==> config.mk <==
export PLATFORM = ihp-sg13g2
export DESIGN_NAME = blast_ddr_rd_sched_flat
export DESIGN_NICKNAME = d
export VERILOG_FILES = /design/src/rtl/blast_ddr_rd_sched_if.sv /design/src/rtl/blast_ddr_rd_sched.sv /design/src/flat_wrapper.sv
export SDC_FILE = /design/constraint.sdc
export NUM_CORES = 1
export LEC_CHECK = 0
export ABC_CLOCK_PERIOD_IN_PS = 1400
export BUFFER_PORTS_ARGS = -buffer_cell sg13g2_buf_2
export CAP_MARGIN = 5
export CORE_UTILIZATION = 25
export CTS_BUF_LIST = sg13g2_buf_4
export CTS_CLUSTER_DIAMETER = 80
export CTS_CLUSTER_SIZE = 5
export DETAILED_ROUTE_END_ITERATION = 12
export GPL_ROUTABILITY_DRIVEN = 1
export PLACE_DENSITY = 0.56
export SYNTH_ARGS = -nofsm -noshare
export SYNTH_HDL_FRONTEND = slang
export SYNTH_SLANG_ARGS = --single-unit
==> constraint.sdc <==
create_clock -name clk -period 1.4 [get_ports clk]
set_input_delay 0.14 -clock clk [delete_from_list [all_inputs] [get_ports clk]]
set_output_delay 0.14 -clock clk [all_outputs]
set_load 0.05 [all_outputs]
==> src/rtl/blast_ddr_rd_sched_if.sv <==
// ---------------------------------------------------------------------------
// blast_ddr_rd_sched_if
//
// Bundles every non-clock/reset signal of the BLAST DDR read scheduler.
//
// Client side:
//   req_valid   [NCH]         per-client line-read request
//   req_addr    [NCH*ADDR_W]  per-client byte address, client i at [i*ADDR_W +: ADDR_W]
//   req_ready   [NCH]         per-client accept, at most one bit high
//   rsp_valid   [NCH]         one-cycle response pulse to the owning client
//   rsp_data    [DATA_W]      response line shared by all clients
// DDR side:
//   ddr_rd                    read request, held until accepted
//   ddr_rd_addr [ADDR_W]      line-aligned read address
//   ddr_accept                DDR takes the request when ddr_rd && ddr_accept
//   ddr_rd_valid              in-order read response valid
//   ddr_rd_data [DATA_W]      read response line
// Status:
//   outstanding               reads issued but not yet answered
//   err_unexp                 sticky flag: response seen with nothing outstanding
//
// Modports: slave = the scheduler, master = the environment driving it.
// ---------------------------------------------------------------------------
interface blast_ddr_rd_sched_if #(
    parameter int DATA_W    = 512,
    parameter int ADDR_W    = 32,
    parameter int NCH       = 4,
    parameter int TAG_DEPTH = 8
);
    localparam int OCC_W = $clog2(TAG_DEPTH) + 1;

    logic [NCH-1:0]        req_valid;
    logic [NCH*ADDR_W-1:0] req_addr;
    logic [NCH-1:0]        req_ready;
    logic [NCH-1:0]        rsp_valid;
    logic [DATA_W-1:0]     rsp_data;

    logic                  ddr_rd;
    logic [ADDR_W-1:0]     ddr_rd_addr;
    logic                  ddr_accept;
    logic                  ddr_rd_valid;
    logic [DATA_W-1:0]     ddr_rd_data;

    logic [OCC_W-1:0]      outstanding;
    logic                  err_unexp;

    modport slave (
        input  req_valid, req_addr, ddr_accept, ddr_rd_valid, ddr_rd_data,
        output req_ready, rsp_valid, rsp_data, ddr_rd, ddr_rd_addr,
               outstanding, err_unexp
    );

    modport master (
        output req_valid, req_addr, ddr_accept, ddr_rd_valid, ddr_rd_data,
        input  req_ready, rsp_valid, rsp_data, ddr_rd, ddr_rd_addr,
               outstanding, err_unexp
    );
endinterface

==> src/rtl/blast_ddr_rd_sched.sv <==
// ---------------------------------------------------------------------------
// blast_ddr_rd_sched
//
// DDR read scheduler for the BLAST datapath. Arbitrates line-read requests
// from NCH clients (client 0 = expand fetcher, others = hit-scan stream
// engines) onto the single DDR read port, keeps up to TAG_DEPTH reads in
// flight, and steers each in-order DDR response back to the client that
// issued it.
//
// Parameters:
//   DATA_W     DDR line width in bits (multiple of 8)
//   ADDR_W     byte address width
//   NCH        number of clients, 2..8
//   TAG_DEPTH  maximum outstanding reads, power of two >= 2
//   PRIO_CH0   1: client 0 has strict priority, 0: pure round-robin
//
// Ports:
//   clk        clock
//   rst        synchronous active-high reset
//   bus        blast_ddr_rd_sched_if.slave (client, DDR and status signals)
// ---------------------------------------------------------------------------
module blast_ddr_rd_sched #(
    parameter int DATA_W    = 512,
    parameter int ADDR_W    = 32,
    parameter int NCH       = 4,
    parameter int TAG_DEPTH = 8,
    parameter int PRIO_CH0  = 1
) (
    input  logic                  clk,
    input  logic                  rst,
    blast_ddr_rd_sched_if.slave   bus
);

    localparam int IDW   = (NCH > 1) ? $clog2(NCH) : 1;
    localparam int PW    = $clog2(TAG_DEPTH);
    localparam int OCC_W = PW + 1;
    localparam int OFF_W = $clog2(DATA_W / 8);

    // Clears the byte-within-line bits so DDR always sees a line address.
    localparam logic [ADDR_W-1:0] LINE_MASK = ~ADDR_W'((64'd1 << OFF_W) - 64'd1);
    localparam logic [OCC_W-1:0]  OCC_FULL  = OCC_W'(TAG_DEPTH);

    // -----------------------------------------------------------------------
    // Issue FSM: IDLE may accept a client request, ISSUE holds ddr_rd high
    // until the DDR handshake. Being registered, ddr_rd blocks a new accept
    // in the cycle right after a grant, which caps issue at one per 2 cycles.
    // -----------------------------------------------------------------------
    typedef enum logic {
        ST_IDLE  = 1'b0,
        ST_ISSUE = 1'b1
    } issueState_t;

    issueState_t stateReg, stateNext;

    // Registered state
    logic [IDW-1:0]    rrPtrReg;
    logic [PW-1:0]     headPtrReg;
    logic [PW-1:0]     tailPtrReg;
    logic [OCC_W-1:0]  occReg;
    logic [ADDR_W-1:0] ddrAddrReg;
    logic [NCH-1:0]    rspValidReg;
    logic [DATA_W-1:0] rspDataReg;
    logic              errReg;

    // Order FIFO: client ID of every read still waiting for its response.
    logic [IDW-1:0]    orderMem [TAG_DEPTH];

    // Combinational helpers
    logic [NCH-1:0][ADDR_W-1:0] reqAddrArr;
    logic [NCH-1:0][IDW-1:0]    candIdx;
    logic [NCH-1:0]             candValid;
    logic [NCH-1:0]             headOneHot;
    logic                       grantValid;
    logic [IDW-1:0]             grantIdx;
    logic [IDW-1:0]             rrPtrNext;
    logic [ADDR_W-1:0]          alignedAddr;
    logic                       canAccept;
    logic                       doPush;
    logic                       doPop;
    logic                       unexpRsp;

    // -----------------------------------------------------------------------
    // Per-client slicing and round-robin candidate ordering.
    // candIdx[k] is the client examined k-th in the rotation starting at
    // rrPtrReg; the sum is at most 2*NCH-2, so one conditional subtract
    // performs the modulo even for NCH that is not a power of two.
    // -----------------------------------------------------------------------
    generate
        for (genvar gi = 0; gi < NCH; gi++) begin : g_client
            logic [IDW:0] candSum;

            assign reqAddrArr[gi] = bus.req_addr[gi*ADDR_W +: ADDR_W];
            assign candSum        = {1'b0, rrPtrReg} + (IDW+1)'(gi);
            assign candIdx[gi]    = (candSum >= (IDW+1)'(NCH))
                                  ? IDW'(candSum - (IDW+1)'(NCH))
                                  : candSum[IDW-1:0];
            assign candValid[gi]  = bus.req_valid[candIdx[gi]];

            assign bus.req_ready[gi] = canAccept && (grantIdx == IDW'(gi));
            assign headOneHot[gi]    = (orderMem[headPtrReg] == IDW'(gi));
        end
    endgenerate

    // -----------------------------------------------------------------------
    // Grant selection from registered state only (rrPtrReg).
    // -----------------------------------------------------------------------
    always_comb begin
        grantValid = 1'b0;
        grantIdx   = '0;
        if ((PRIO_CH0 != 0) && bus.req_valid[0]) begin
            grantValid = 1'b1;
            grantIdx   = '0;
        end else begin
            for (int k = 0; k < NCH; k++) begin
                if (!grantValid && candValid[k]) begin
                    grantValid = 1'b1;
                    grantIdx   = candIdx[k];
                end
            end
        end
    end

    // Occupancy is the registered count, so a pop in a full cycle does not
    // open a same-cycle accept. Ready is forced low while in reset because
    // registered state is meaningless before the first reset edge.
    assign canAccept = !rst && grantValid && (stateReg == ST_IDLE) && (occReg < OCC_FULL);
    assign doPush    = canAccept;
    assign doPop     = bus.ddr_rd_valid && (occReg != '0);
    assign unexpRsp  = bus.ddr_rd_valid && (occReg == '0);

    // rrPtr moves past the winner even when client 0 won on priority.
    assign rrPtrNext   = (grantIdx == IDW'(NCH - 1)) ? '0 : grantIdx + 1'b1;
    assign alignedAddr = reqAddrArr[grantIdx] & LINE_MASK;

    // -----------------------------------------------------------------------
    // Issue FSM
    // -----------------------------------------------------------------------
    always_ff @(posedge clk) begin
        if (rst) begin
            stateReg <= ST_IDLE;
        end else begin
            stateReg <= stateNext;
        end
    end

    always_comb begin
        stateNext = stateReg;
        case (stateReg)
            ST_IDLE: begin
                if (canAccept) begin
                    stateNext = ST_ISSUE;
                end
            end
            ST_ISSUE: begin
                if (bus.ddr_accept) begin
                    stateNext = ST_IDLE;
                end
            end
            default: stateNext = ST_IDLE;
        endcase
    end

    // -----------------------------------------------------------------------
    // Datapath, FIFO pointers, occupancy and response register
    // -----------------------------------------------------------------------
    always_ff @(posedge clk) begin
        if (rst) begin
            rrPtrReg    <= '0;
            headPtrReg  <= '0;
            tailPtrReg  <= '0;
            occReg      <= '0;
            ddrAddrReg  <= '0;
            rspValidReg <= '0;
            rspDataReg  <= '0;
            errReg      <= 1'b0;
        end else begin
            if (doPush) begin
                ddrAddrReg <= alignedAddr;
                rrPtrReg   <= rrPtrNext;
                tailPtrReg <= tailPtrReg + 1'b1;
            end

            if (doPop) begin
                headPtrReg <= headPtrReg + 1'b1;
                rspDataReg <= bus.ddr_rd_data;
            end

            // Responses cannot be stalled, so rsp_valid is a plain one-cycle pulse.
            rspValidReg <= doPop ? headOneHot : '0;

            case ({doPush, doPop})
                2'b10:   occReg <= occReg + 1'b1;
                2'b01:   occReg <= occReg - 1'b1;
                default: occReg <= occReg;
            endcase

            if (unexpRsp) begin
                errReg <= 1'b1;
            end
        end
    end

    // FIFO storage has no reset; entries are only read behind a valid push.
    always_ff @(posedge clk) begin
        if (doPush) begin
            orderMem[tailPtrReg] <= grantIdx;
        end
    end

    // -----------------------------------------------------------------------
    // Outputs
    // -----------------------------------------------------------------------
    assign bus.ddr_rd      = (stateReg == ST_ISSUE);
    assign bus.ddr_rd_addr = ddrAddrReg;
    assign bus.rsp_valid   = rspValidReg;
    assign bus.rsp_data    = rspDataReg;
    assign bus.outstanding = occReg;
    assign bus.err_unexp   = errReg;

endmodule
==> src/flat_wrapper.sv <==
// flat-port wrapper written by rule: the top's interface ports become plain ports
module blast_ddr_rd_sched_flat 
#(
    parameter int DATA_W    = 512,
    parameter int ADDR_W    = 32,
    parameter int NCH       = 4,
    parameter int TAG_DEPTH = 8,
    parameter int PRIO_CH0  = 1
)
  (clk, rst, bus_req_valid, bus_req_addr, bus_ddr_accept, bus_ddr_rd_valid, bus_ddr_rd_data, bus_req_ready, bus_rsp_valid, bus_rsp_data, bus_ddr_rd, bus_ddr_rd_addr, bus_outstanding, bus_err_unexp);
  blast_ddr_rd_sched_if #(.DATA_W(DATA_W), .ADDR_W(ADDR_W), .NCH(NCH), .TAG_DEPTH(TAG_DEPTH)) bus_i ();
  input  logic clk;
  input  logic rst;
  input wire logic [$bits(bus_i.req_valid)-1:0] bus_req_valid;
  input wire logic [$bits(bus_i.req_addr)-1:0] bus_req_addr;
  input wire logic [$bits(bus_i.ddr_accept)-1:0] bus_ddr_accept;
  input wire logic [$bits(bus_i.ddr_rd_valid)-1:0] bus_ddr_rd_valid;
  input wire logic [$bits(bus_i.ddr_rd_data)-1:0] bus_ddr_rd_data;
  output wire logic [$bits(bus_i.req_ready)-1:0] bus_req_ready;
  output wire logic [$bits(bus_i.rsp_valid)-1:0] bus_rsp_valid;
  output wire logic [$bits(bus_i.rsp_data)-1:0] bus_rsp_data;
  output wire logic [$bits(bus_i.ddr_rd)-1:0] bus_ddr_rd;
  output wire logic [$bits(bus_i.ddr_rd_addr)-1:0] bus_ddr_rd_addr;
  output wire logic [$bits(bus_i.outstanding)-1:0] bus_outstanding;
  output wire logic [$bits(bus_i.err_unexp)-1:0] bus_err_unexp;
  assign bus_i.req_valid = bus_req_valid;
  assign bus_i.req_addr = bus_req_addr;
  assign bus_i.ddr_accept = bus_ddr_accept;
  assign bus_i.ddr_rd_valid = bus_ddr_rd_valid;
  assign bus_i.ddr_rd_data = bus_ddr_rd_data;
  assign bus_req_ready = bus_i.req_ready;
  assign bus_rsp_valid = bus_i.rsp_valid;
  assign bus_rsp_data = bus_i.rsp_data;
  assign bus_ddr_rd = bus_i.ddr_rd;
  assign bus_ddr_rd_addr = bus_i.ddr_rd_addr;
  assign bus_outstanding = bus_i.outstanding;
  assign bus_err_unexp = bus_i.err_unexp;
  blast_ddr_rd_sched #(.DATA_W(DATA_W), .ADDR_W(ADDR_W), .NCH(NCH), .TAG_DEPTH(TAG_DEPTH), .PRIO_CH0(PRIO_CH0)) u_core (.clk(clk), .rst(rst), .bus(bus_i));
endmodule
== Word level (Yosys, flattened, before mapping) ==
Memories as Yosys holds them, arrays and structs flattened. A register that Yosys moved wholly into a read port is not among the register bits.
Index checks and enable logic that the tools add are counted.
Word-level totals
  memories kept: 1
  bits in writable memories: 16
  register bits: 556
Memories
  u_core.orderMem: depth 8, width 2, read ports 1, clocked after memory_dff 1, wr ports 1, line blast_ddr_rd_sched.sv:66  | logic [IDW-1:0] orderMem [TAG_DEPTH];
Operators by class
  bitwise gates (word level): 2
  reductions and logical operators: 22
  magnitude comparators: 10
  muxes and demuxes: 35
  equal/unequal tests: 8
  add/subtract/negate cells: 12
Operator list (count)
  binary-select mux 32 bit (select 2 bit): 1
  two-way mux 32 bit: 1
  two-way mux 2 bit: 10
  less-than comparator 2 x 3 -> 1 bit, second input constant: 5
  two-way mux 1 bit: 15
  logical AND 1 bit: 12
  == test 2 bit, second input constant: 5
  greater-or-equal comparator 3 bit, second input constant: 3
  binary-select mux 1 bit (select 2 bit): 4
  one-hot mux 4 bit (2 select lines): 1
  subtractor 2 x 1 -> 2 bit, second input constant: 4
  adder 2 x 2 -> 3 bit, second input constant: 2
  adder 3 x 1 -> 3 bit, second input constant: 2
  == test 2 x 1 -> 1 bit, second input constant: 3
  two-way mux 3 bit: 2
  adder 4 x 1 -> 4 bit, second input constant: 1
  logical NOT 1 bit: 4
  logical NOT 2 bit: 2
  logical NOT 4 bit: 1
  less-than comparator 4 bit, second input constant: 1
  nonzero test 4 bit: 1
  subtractor 4 x 1 -> 4 bit, second input constant: 1
  adder 2 x 1 -> 3 bit, second input constant: 1
  greater-or-equal comparator 2 x 3 -> 1 bit, second input constant: 1
  5 further kinds: 6

== Depth between registers and ports, before layout ==
Gate-level depths: netlist (run 1).
  depth in word-level cells: 23
  depth in mapped cells: 9
  gate-level depth less buffers: 4

== Least setup slack after synthesis (run 1) ==
OpenSTA, ideal clock, no wires.
  path kind: register to register
  start point: register u_core.occReg[3], in the netlist u_core.bus.outstanding[3]
  end point: register u_core.rspDataReg[0], in the netlist u_core.bus.rsp_data[0]
  library setup time: 126 ps
  data required time: 1274 ps
  arrival time: 1139 ps
  cell stages (with the launch flop): 10
  setup slack: 135 ps
  cell sequence: dfrbpq_1 -> buf_8 -> or4_1 -> buf_4 -> and2_1 -> buf_8 -> buf_8 -> buf_8 -> nand2_1 -> a21oi_1
Between the ends
  longest elaborated chain between the ends: 2
RTL lines
  start: declaration: line blast_ddr_rd_sched.sv:59  | logic [OCC_W-1:0] occReg;
  start signal: assignment: line blast_ddr_rd_sched.sv:192  | 2'b10: occReg <= occReg + 1'b1;
  start signal: assignment: line blast_ddr_rd_sched.sv:193  | 2'b01: occReg <= occReg - 1'b1;
  start signal: assignment: line blast_ddr_rd_sched.sv:194  | default: occReg <= occReg;
  nonzero test 4 bit: line blast_ddr_rd_sched.sv:128  | assign doPop = bus.ddr_rd_valid && (occReg != '0);
  logical AND 1 bit: line blast_ddr_rd_sched.sv:128
  end signal: assignment: line blast_ddr_rd_sched.sv:185  | rspDataReg <= bus.ddr_rd_data;
  end: declaration: line blast_ddr_rd_sched.sv:62  | logic [DATA_W-1:0] rspDataReg;
No other way between the ends.
A chain may end at the register's enable or synchronous reset.

== Final worst setup path (run 1) ==
  start point: register u_core.occReg[3], in the netlist u_core.bus.outstanding[3]
  end point: output port bus_req_ready[3]
Between the ends
  longest elaborated chain between the ends: 3
RTL lines
  less-than comparator 4 bit: line blast_ddr_rd_sched.sv:126  | assign canAccept = !rst && grantValid && (stateReg == ST_IDLE) && (occReg < OCC_FULL);
  logical AND 1 bit: line blast_ddr_rd_sched.sv:126
  logical AND 1 bit: line blast_ddr_rd_sched.sv:99  | assign bus.req_ready[gi] = canAccept && (grantIdx == IDW'(gi));
  end: declaration: line flat_wrapper.sv:19  | output wire logic [$bits(bus_i.req_ready)-1:0] bus_req_ready;
No other way between the ends.

==> impl_results.md, run 1 <==
* Failing checks: max-fanout violations, negative setup slack
* Initial antenna violation count at 2
* Placed insts at 4488
* WL/cell at 34.8 um
* CTS clk-pin slew, worst paths at 40 ps
* Vias per inst at 5.58
* Pins over their fanout limit at 1
* Core ar. at 186000 sq um
* Chip Height at 468 um
* Worst-Skew Late Latency at 640 ps
* Setup crit start kind: flop
* Peak Freq at 0.602 GHz
* Max-cap viol count at 0
* Fin. max-slew vios at 0
* Setup WS post-layout at -261 ps
* Slew @ Worst Pin at 246 ps
* TritonCTS Buffers at 167
* Most frequent cells in the layout: buf_2 (1237), dlygate4sd3_1 (1092), nand2_1 (1023)
* Worst hold margin at 88.2 ps
* Status: finished, violations left
* Crit. Startpoint: u_core.bus.outstanding[3]
* Antenna Nets Post-Route at 0
* Highest fanout seen on the critical path at 4
* Commonest non-fill, non-tap cell in the layout: buf_2
* Vias at 32300
* Fin crit period at 1660 ps
* Lkg Pwr at 7230 nW
* First-pass GRT wire length at 247000 um
* Area grow syn2layout at 76.6%
* Largest net degree at the start of global routing at 17
* RePlAce Congestion at 0.632
* Worst Path Required at 1260 ps
* Initial Utilization at 25.1%
* Number of different library cells in the post-synthesis netlist at 36
* Sequential area share after synthesis at 60.2%
* Critical Path Sink: bus_req_ready[3]
* Min-delay worst type: input port to flop
* Clock Skew at 36.5 ps
* Tapcells at 0
* Worst r2r src: u_core.bus.outstanding[2]
* Pre-Repair DR Iteration Count at 5
* Fraction of layout cells with a size suffix above 1 at 26.4%
* Hpwl dp at 136000 um
* Post-Syn Area at 46800 sq um
* Nature of the critical path endpoint: output pin
* Post-Synthesis Cells at 2589
* Hold Vio Cnt, Final at 0
* Rel. slew slack at 90.2%
* Final setup viols at 4
* Non-filler cells, final at 5787
* Grt ovf at 0
* Die width at 468 um
* Final net count at 6417
* # rows at 114
* Synth Register Bits at 575
* R2R setup slack at 40 ps
* Worst R2R Path Depth at 10
* Synthesized area per cell at 18.1 sq um
* Gr usage total at 10.1%
* Critical Path AT at 1520 ps
* CTS sink count at 575
* Root Driver: buf_4
* CTS tree: built
* Yosys warns at 1
* # DRC at 0
* Die area at 219000 sq um
* Input/output buffers at 1175
* Maximum vdd ir drop at 19.9 mV
* Period Utilization, post-route at 119%
* R2R Path End: u_core.bus.rsp_data[224]
* Top Ports at 1206
* Max clock buf depth at 4
* WL final at 201000 um
* Worst setup path class: flop to output pin
* Pwr/cell area at 490 nW/um^2
* RSZ-0062 raised after global routing: yes
* H-tree Lvls at 5
* Vias in the first global route at 29500
* Initial drt markers at 2840
power breakdown:
| group | switching [mW] | internal, mW |
|---|---|---|
| clock | 4.73 | 4.67 |
| combinational | 3.98 | 3.43 |
| sequential | 0.342 | 23.4 |
| total | 9.05 | 31.4 |
cells in the mapped netlist (all sizes together):
master / number / area (sq um)
a21o: 3 / 38.1
a21oi: 518 / 4700
a221oi: 29 / 421
a22oi: 53 / 575
and2: 31 / 281
and3: 1 / 12.7
buf: 226 / 3640
dfrbpq: 575 / 28200
inv: 4 / 21.8
mux2: 18 / 327
mux4: 4 / 152
nand2: 1027 / 7460
nand2b: 34 / 308
nand3: 2 / 18.1
nand3b: 3 / 38.1
nand4: 5 / 54.4
nor2: 18 / 134
nor2b: 5 / 45.4
nor3: 10 / 105
nor4: 7 / 131
o21ai: 3 / 27.2
or2: 2 / 18.1
or3: 2 / 25.4
or4: 1 / 14.5
tiehi: 1 / 7.26
tielo: 1 / 7.26
xnor2: 3 / 43.5
xor2: 3 / 43.5
flip-flops by register name, indices dropped and copies added, names as in the netlist, named ones only:
name,cells
u_core.bus.ddr_rd,1
u_core.bus.ddr_rd_addr,26
u_core.bus.err_unexp,1
u_core.bus.outstanding,4
u_core.bus.rsp_data,512
u_core.bus.rsp_valid,4
u_core.headPtrReg,3
u_core.orderMem,16
u_core.rrPtrReg,2
u_core.tailPtrReg,3
stage by stage:
step | instance area (sq um) | power (mW) | util [%] | setup WS (ps) | setup TNS, ps
after floorplan | 51000 | 27.1 | - | 135 | 0
after global routing | 82700 | 41.8 | 44.4 | -472 | -2450
final | 82700 | 40.5 | 44.4 | -261 | -731
after detailed placement | 61600 | 29.0 | 33.1 | -246 | -3390
after CTS | 76400 | 39.4 | 41.0 | -301 | -2460
after global placement | 61600 | 29.0 | 33.1 | 30.6 | 0
metal layers:
metal	part of all wire [%]	vias to the layer above	track usage (%)	wire length, um
Metal1	-	14800	-	-
Metal2	49	15300	24.7	99000
Metal3	40	2142	15.7	80500
Metal4	11	29	0.974	21700
Metal5	0.10	-	0	204
logic make-up after synthesis:
group	after synthesis	synth area share, %
DFF	575	60.2
and+or+nand+nor	1148	18.5
buffers and inverters	230	7.82
muxes	22	1.02
xor gates and xnor gates	6	0.186
AOI/OAI and AO/OA	606	12.3
other	2	0.0310
final cells by class:
cell class | count | area [sq um]
diodes | 1 | 5.44
flip-flops and latches | 575 | 28200
multi-input cells | 1782 | 15000
repair buffers | 2658 | 32600
fillers | 10700 | 104000
clock inverters | 9 | 63.5
inverters | 4 | 21.8
tie cells | 581 | 4220
clock buffers | 177 | 2570
worst min path at each step:
stage                               from                       end  slack [ps]  cells past startpoint
global route         bus_ddr_rd_data[83]   u_core.bus.rsp_data[83]         -40                      4
finish               bus_ddr_rd_data[83]   u_core.bus.rsp_data[83]          90                      4
detailed placement  u_core.bus.err_unexp      u_core.bus.err_unexp         280                      2
global placement    u_core.bus.err_unexp      u_core.bus.err_unexp         280                      2
floorplan                 bus_ddr_accept         u_core.bus.ddr_rd         220                      1
CTS                 bus_ddr_rd_data[256]  u_core.bus.rsp_data[256]         0.1                      4
timing repair:
item,4_1_cts,5_1_grt
setup buffers,19,8
resized for setup,30,65
hold buffers,729,363
pin swaps,10,5
hold endpoints to repair,566,364
endpoints found under the setup margin,34,248
worst max-delay path: stages, from the launching register on:
cell	delay, ps
dfrbpq_2	200
buf_8	70
or3_1	170
nor2_2	130
buf_8	110
and3_1	130
buf_8	100
Power figures use the tool's default switching activity.
==> run 2, diff against run 1 <==
--- a/config.mk
+++ b/config.mk
@@ -8,6 +8,7 @@
 export ABC_CLOCK_PERIOD_IN_PS = 1400
 export BUFFER_PORTS_ARGS = -buffer_cell sg13g2_buf_2
 export CAP_MARGIN = 5
+export CORE_ASPECT_RATIO = 1.75
 export CORE_UTILIZATION = 25
 export CTS_BUF_LIST = sg13g2_buf_4
 export CTS_CLUSTER_DIAMETER = 80
==> run 2 against run 1 <==
- clock-buffer cell count is the same
- hold slack lost 40 ps
- the flow still finishes with violations (max-fanout violations, negative setup slack)
- flip-flop and latch count is the same
- global-route usage shrank 0.17 points
- core utilization grew 1.2 points
- setup slack is essentially flat
- maximum frequency is essentially flat
- critical endpoint is now u_core.bus.ddr_rd_addr[13]
==> impl_results.md, run 2 (synthesized netlist as in run 1, its figures left out) <==
* Largest stage delay, worst path at 200 ps (about the same)
* Pwr/cell area at 480 nW/um^2 (was 490 nW/um^2)
* Hold Vio Cnt, Final at 0 (unchanged)
* Vias per inst at 5.51 (was 5.58)
* Vias in the first global route at 30100 (was 29500)
* Final net count at 6502 (was 6417)
* TritonCTS Buffers at 166 (was 167)
* Root Driver: buf_4 (unchanged)
* # DRC at 0 (unchanged)
* DP Area at 61500 sq um (was 61600 sq um)
* Commonest non-fill, non-tap cell in the layout: buf_2 (unchanged)
* Setup WS post-layout at -261 ps (about the same)
* Design Area, Final at 84900 sq um (was 82700 sq um)
* Tapcells at 0 (unchanged)
* Fin. max-slew vios at 0 (unchanged)
* Largest net degree at the start of global routing at 17 (unchanged)
* Slowest-stage cell, CP: dfrbpq_2 (unchanged)
* Metal2 Wirelength at 93000 um (was 99000 um)
* Non-filler cells, final at 5868 (was 5787)
* Pins over their fanout limit at 1 (unchanged)
* CTS tree: built (unchanged)
* CTS sink count at 575 (unchanged)
* First-pass GRT wire length at 246000 um (was 247000 um)
* Max-cap viol count at 0 (unchanged)
* Setup crit start kind: flop (unchanged)
* Gr usage total at 9.97% (was 10.1%)
* Most frequent cells in the layout: buf_2 (1231), dlygate4sd3_1 (1189), nand2_1 (1010) (was buf_2 (1237), dlygate4sd3_1 (1092), nand2_1 (1023))
* Status: finished, violations left (unchanged)
* Antenna Nets Post-Route at 0 (unchanged)
* Worst R2R Path Depth at 13 (was 10)
* Nature of the critical path endpoint: flop (was output pin)
* Area grow syn2layout at 81.4% (was 76.6%)
* Die width at 362 um (was 468 um)
* RePlAce Congestion at 0.680 (was 0.632)
* Rel. slew slack at 89.0% (was 90.2%)
* Slew @ Worst Pin at 276 ps (was 246 ps)
* Grt ovf at 0 (unchanged)
* Maximum vdd ir drop at 13.2 mV (was 19.9 mV)
* RSZ-0062 raised after global routing: yes (unchanged)
* Initial drt markers at 2729 (was 2840)
* Clock Skew at 45.7 ps (was 36.5 ps)
* Max Used Layer: Metal5 (unchanged)
* Placed insts at 4471 (was 4488)
* Peak Freq at 0.602 GHz (about the same)
* CP cell instances: buf_8 > buf_1 > buf_8 > buf_8 > nor3_2 > buf_1 > buf_2 > nand2b_2 > buf_8 > buf_16 > buf_8 > a221oi_1 > a22oi_1 (was buf_8 > or3_1 > nor2_2 > buf_8 > and3_1 > buf_8)
* Initial Utilization at 25.1% (about the same)
* Chip Height at 607 um (was 468 um)
* Min-delay worst type: input port to flop (unchanged)
* Worst setup path class: flop to flop (was flop to output pin)
* Lkg Pwr at 7170 nW (was 7230 nW)
* CTS clk-pin slew, worst paths at 50 ps (was 40 ps)
* Highest fanout seen on the critical path at 8 (was 4)
* Core ar. at 186000 sq um (about the same)
* Pre-Repair DR Iteration Count at 5 (unchanged)
* Worst hold margin at 48.6 ps (was 88.2 ps)
* H-tree Lvls at 5 (unchanged)
* Initial antenna violation count at 3 (was 2)
* Input/output buffers at 1175 (unchanged)
* Metal4 wire len at 17600 um (was 21700 um)
* ANT cells at 0 (was 1)
* Failing checks: max-fanout violations, negative setup slack (unchanged)
* Worst Path Required at 1880 ps (was 1260 ps)
* Fraction of layout cells with a size suffix above 1 at 27.1% (was 26.4%)
* Most used cell, CP: buf_8 (unchanged)
* WL final at 195000 um (was 201000 um)
* Max FFs per register at 512 (unchanged)
* Die area at 220000 sq um (was 219000 sq um)
* # rows at 151 (was 114)
* Top Ports at 1206 (unchanged)
* Period Utilization, post-route at 119% (about the same)
* Final setup viols at 40 (was 4)
* WL/cell at 33.2 um (was 34.8 um)
* Worst-Skew Late Latency at 670 ps (was 640 ps)
* Hpwl dp at 127000 um (was 136000 um)
* Max clock buf depth at 4 (unchanged)
* Worst hold path depth at 6 (was 4)
* Fin crit period at 1660 ps (about the same)
* Vias at 32300 (about the same)
* Metal3 WL at 83200 um (was 80500 um)
* Critical Path AT at 2140 ps (was 1520 ps)
==> run 2: critical path, delay by kind of cell, from the launching register on <==
| family | cells | cell delay, ps |
|---|---|---|
| buffers and inverters | 9 | 760 |
| AOI/OAI and AO/OA | 2 | 340 |
| DFF | 1 | 200 |
| and+or+nand+nor | 2 | 200 |
==> run 2: repair_timing <==
item / CTS / global route
hold endpoints to repair: 567 / 236
resized for setup: 33 / 176
setup buffers: 14 / 19
hold buffers: 934 / 255
pin swaps: 9 / 28
endpoints found under the setup margin: 8 / 153
==> run 2: area by class of cell <==
cell class	instances	area [sq um]
clock buffers	177	2570
clock inverters	5	39.9
fillers	10400	101000
inverters	4	21.8
multi-input cells	1782	15200
flip-flops and latches	575	28200
tie cells	581	4220
repair buffers	2744	34700
==> run 2: per-stage QoR <==
stage          util [%]  power [mW]  setup WS, ps  TNS, ps
6_report           45.6        40.8          -261    -4770
3_5_place_dp       33.0        28.9         -61.1     -142
5_1_grt            45.6        42.0          -474   -10490
3_3_place_gp       33.0        28.9          48.9        0
4_1_cts            42.8        39.7          -289    -6570
2_1_floorplan         -        27.1           135        0
==> run 2: final timing paths <==
| kind | from | endpoint | slack, ps |
|---|---|---|---|
| setup / recovery | u_core.bus.outstanding[3] | u_core.bus.ddr_rd_addr[13] | -260 |
| hold / removal | rst | u_core.tailPtrReg[2] | 50 |
| setup reg to reg | u_core.bus.outstanding[3] | u_core.bus.ddr_rd_addr[13] | -260 |
| hold reg to reg | u_core.bus.err_unexp | u_core.bus.err_unexp | 290 |
==> run 2: routing by layer <==
layer,vias up,track usage [%]
Metal1,15000,-
Metal2,15300,23.7
Metal3,1947,15.8
Metal4,120,1.13
Metal5,-,0.0744
==> run 2: power by group <==
group	switching (mW)	internal, mW
Sequential	0.351	23.3
Combinational	3.97	3.67
Clock	4.74	4.66
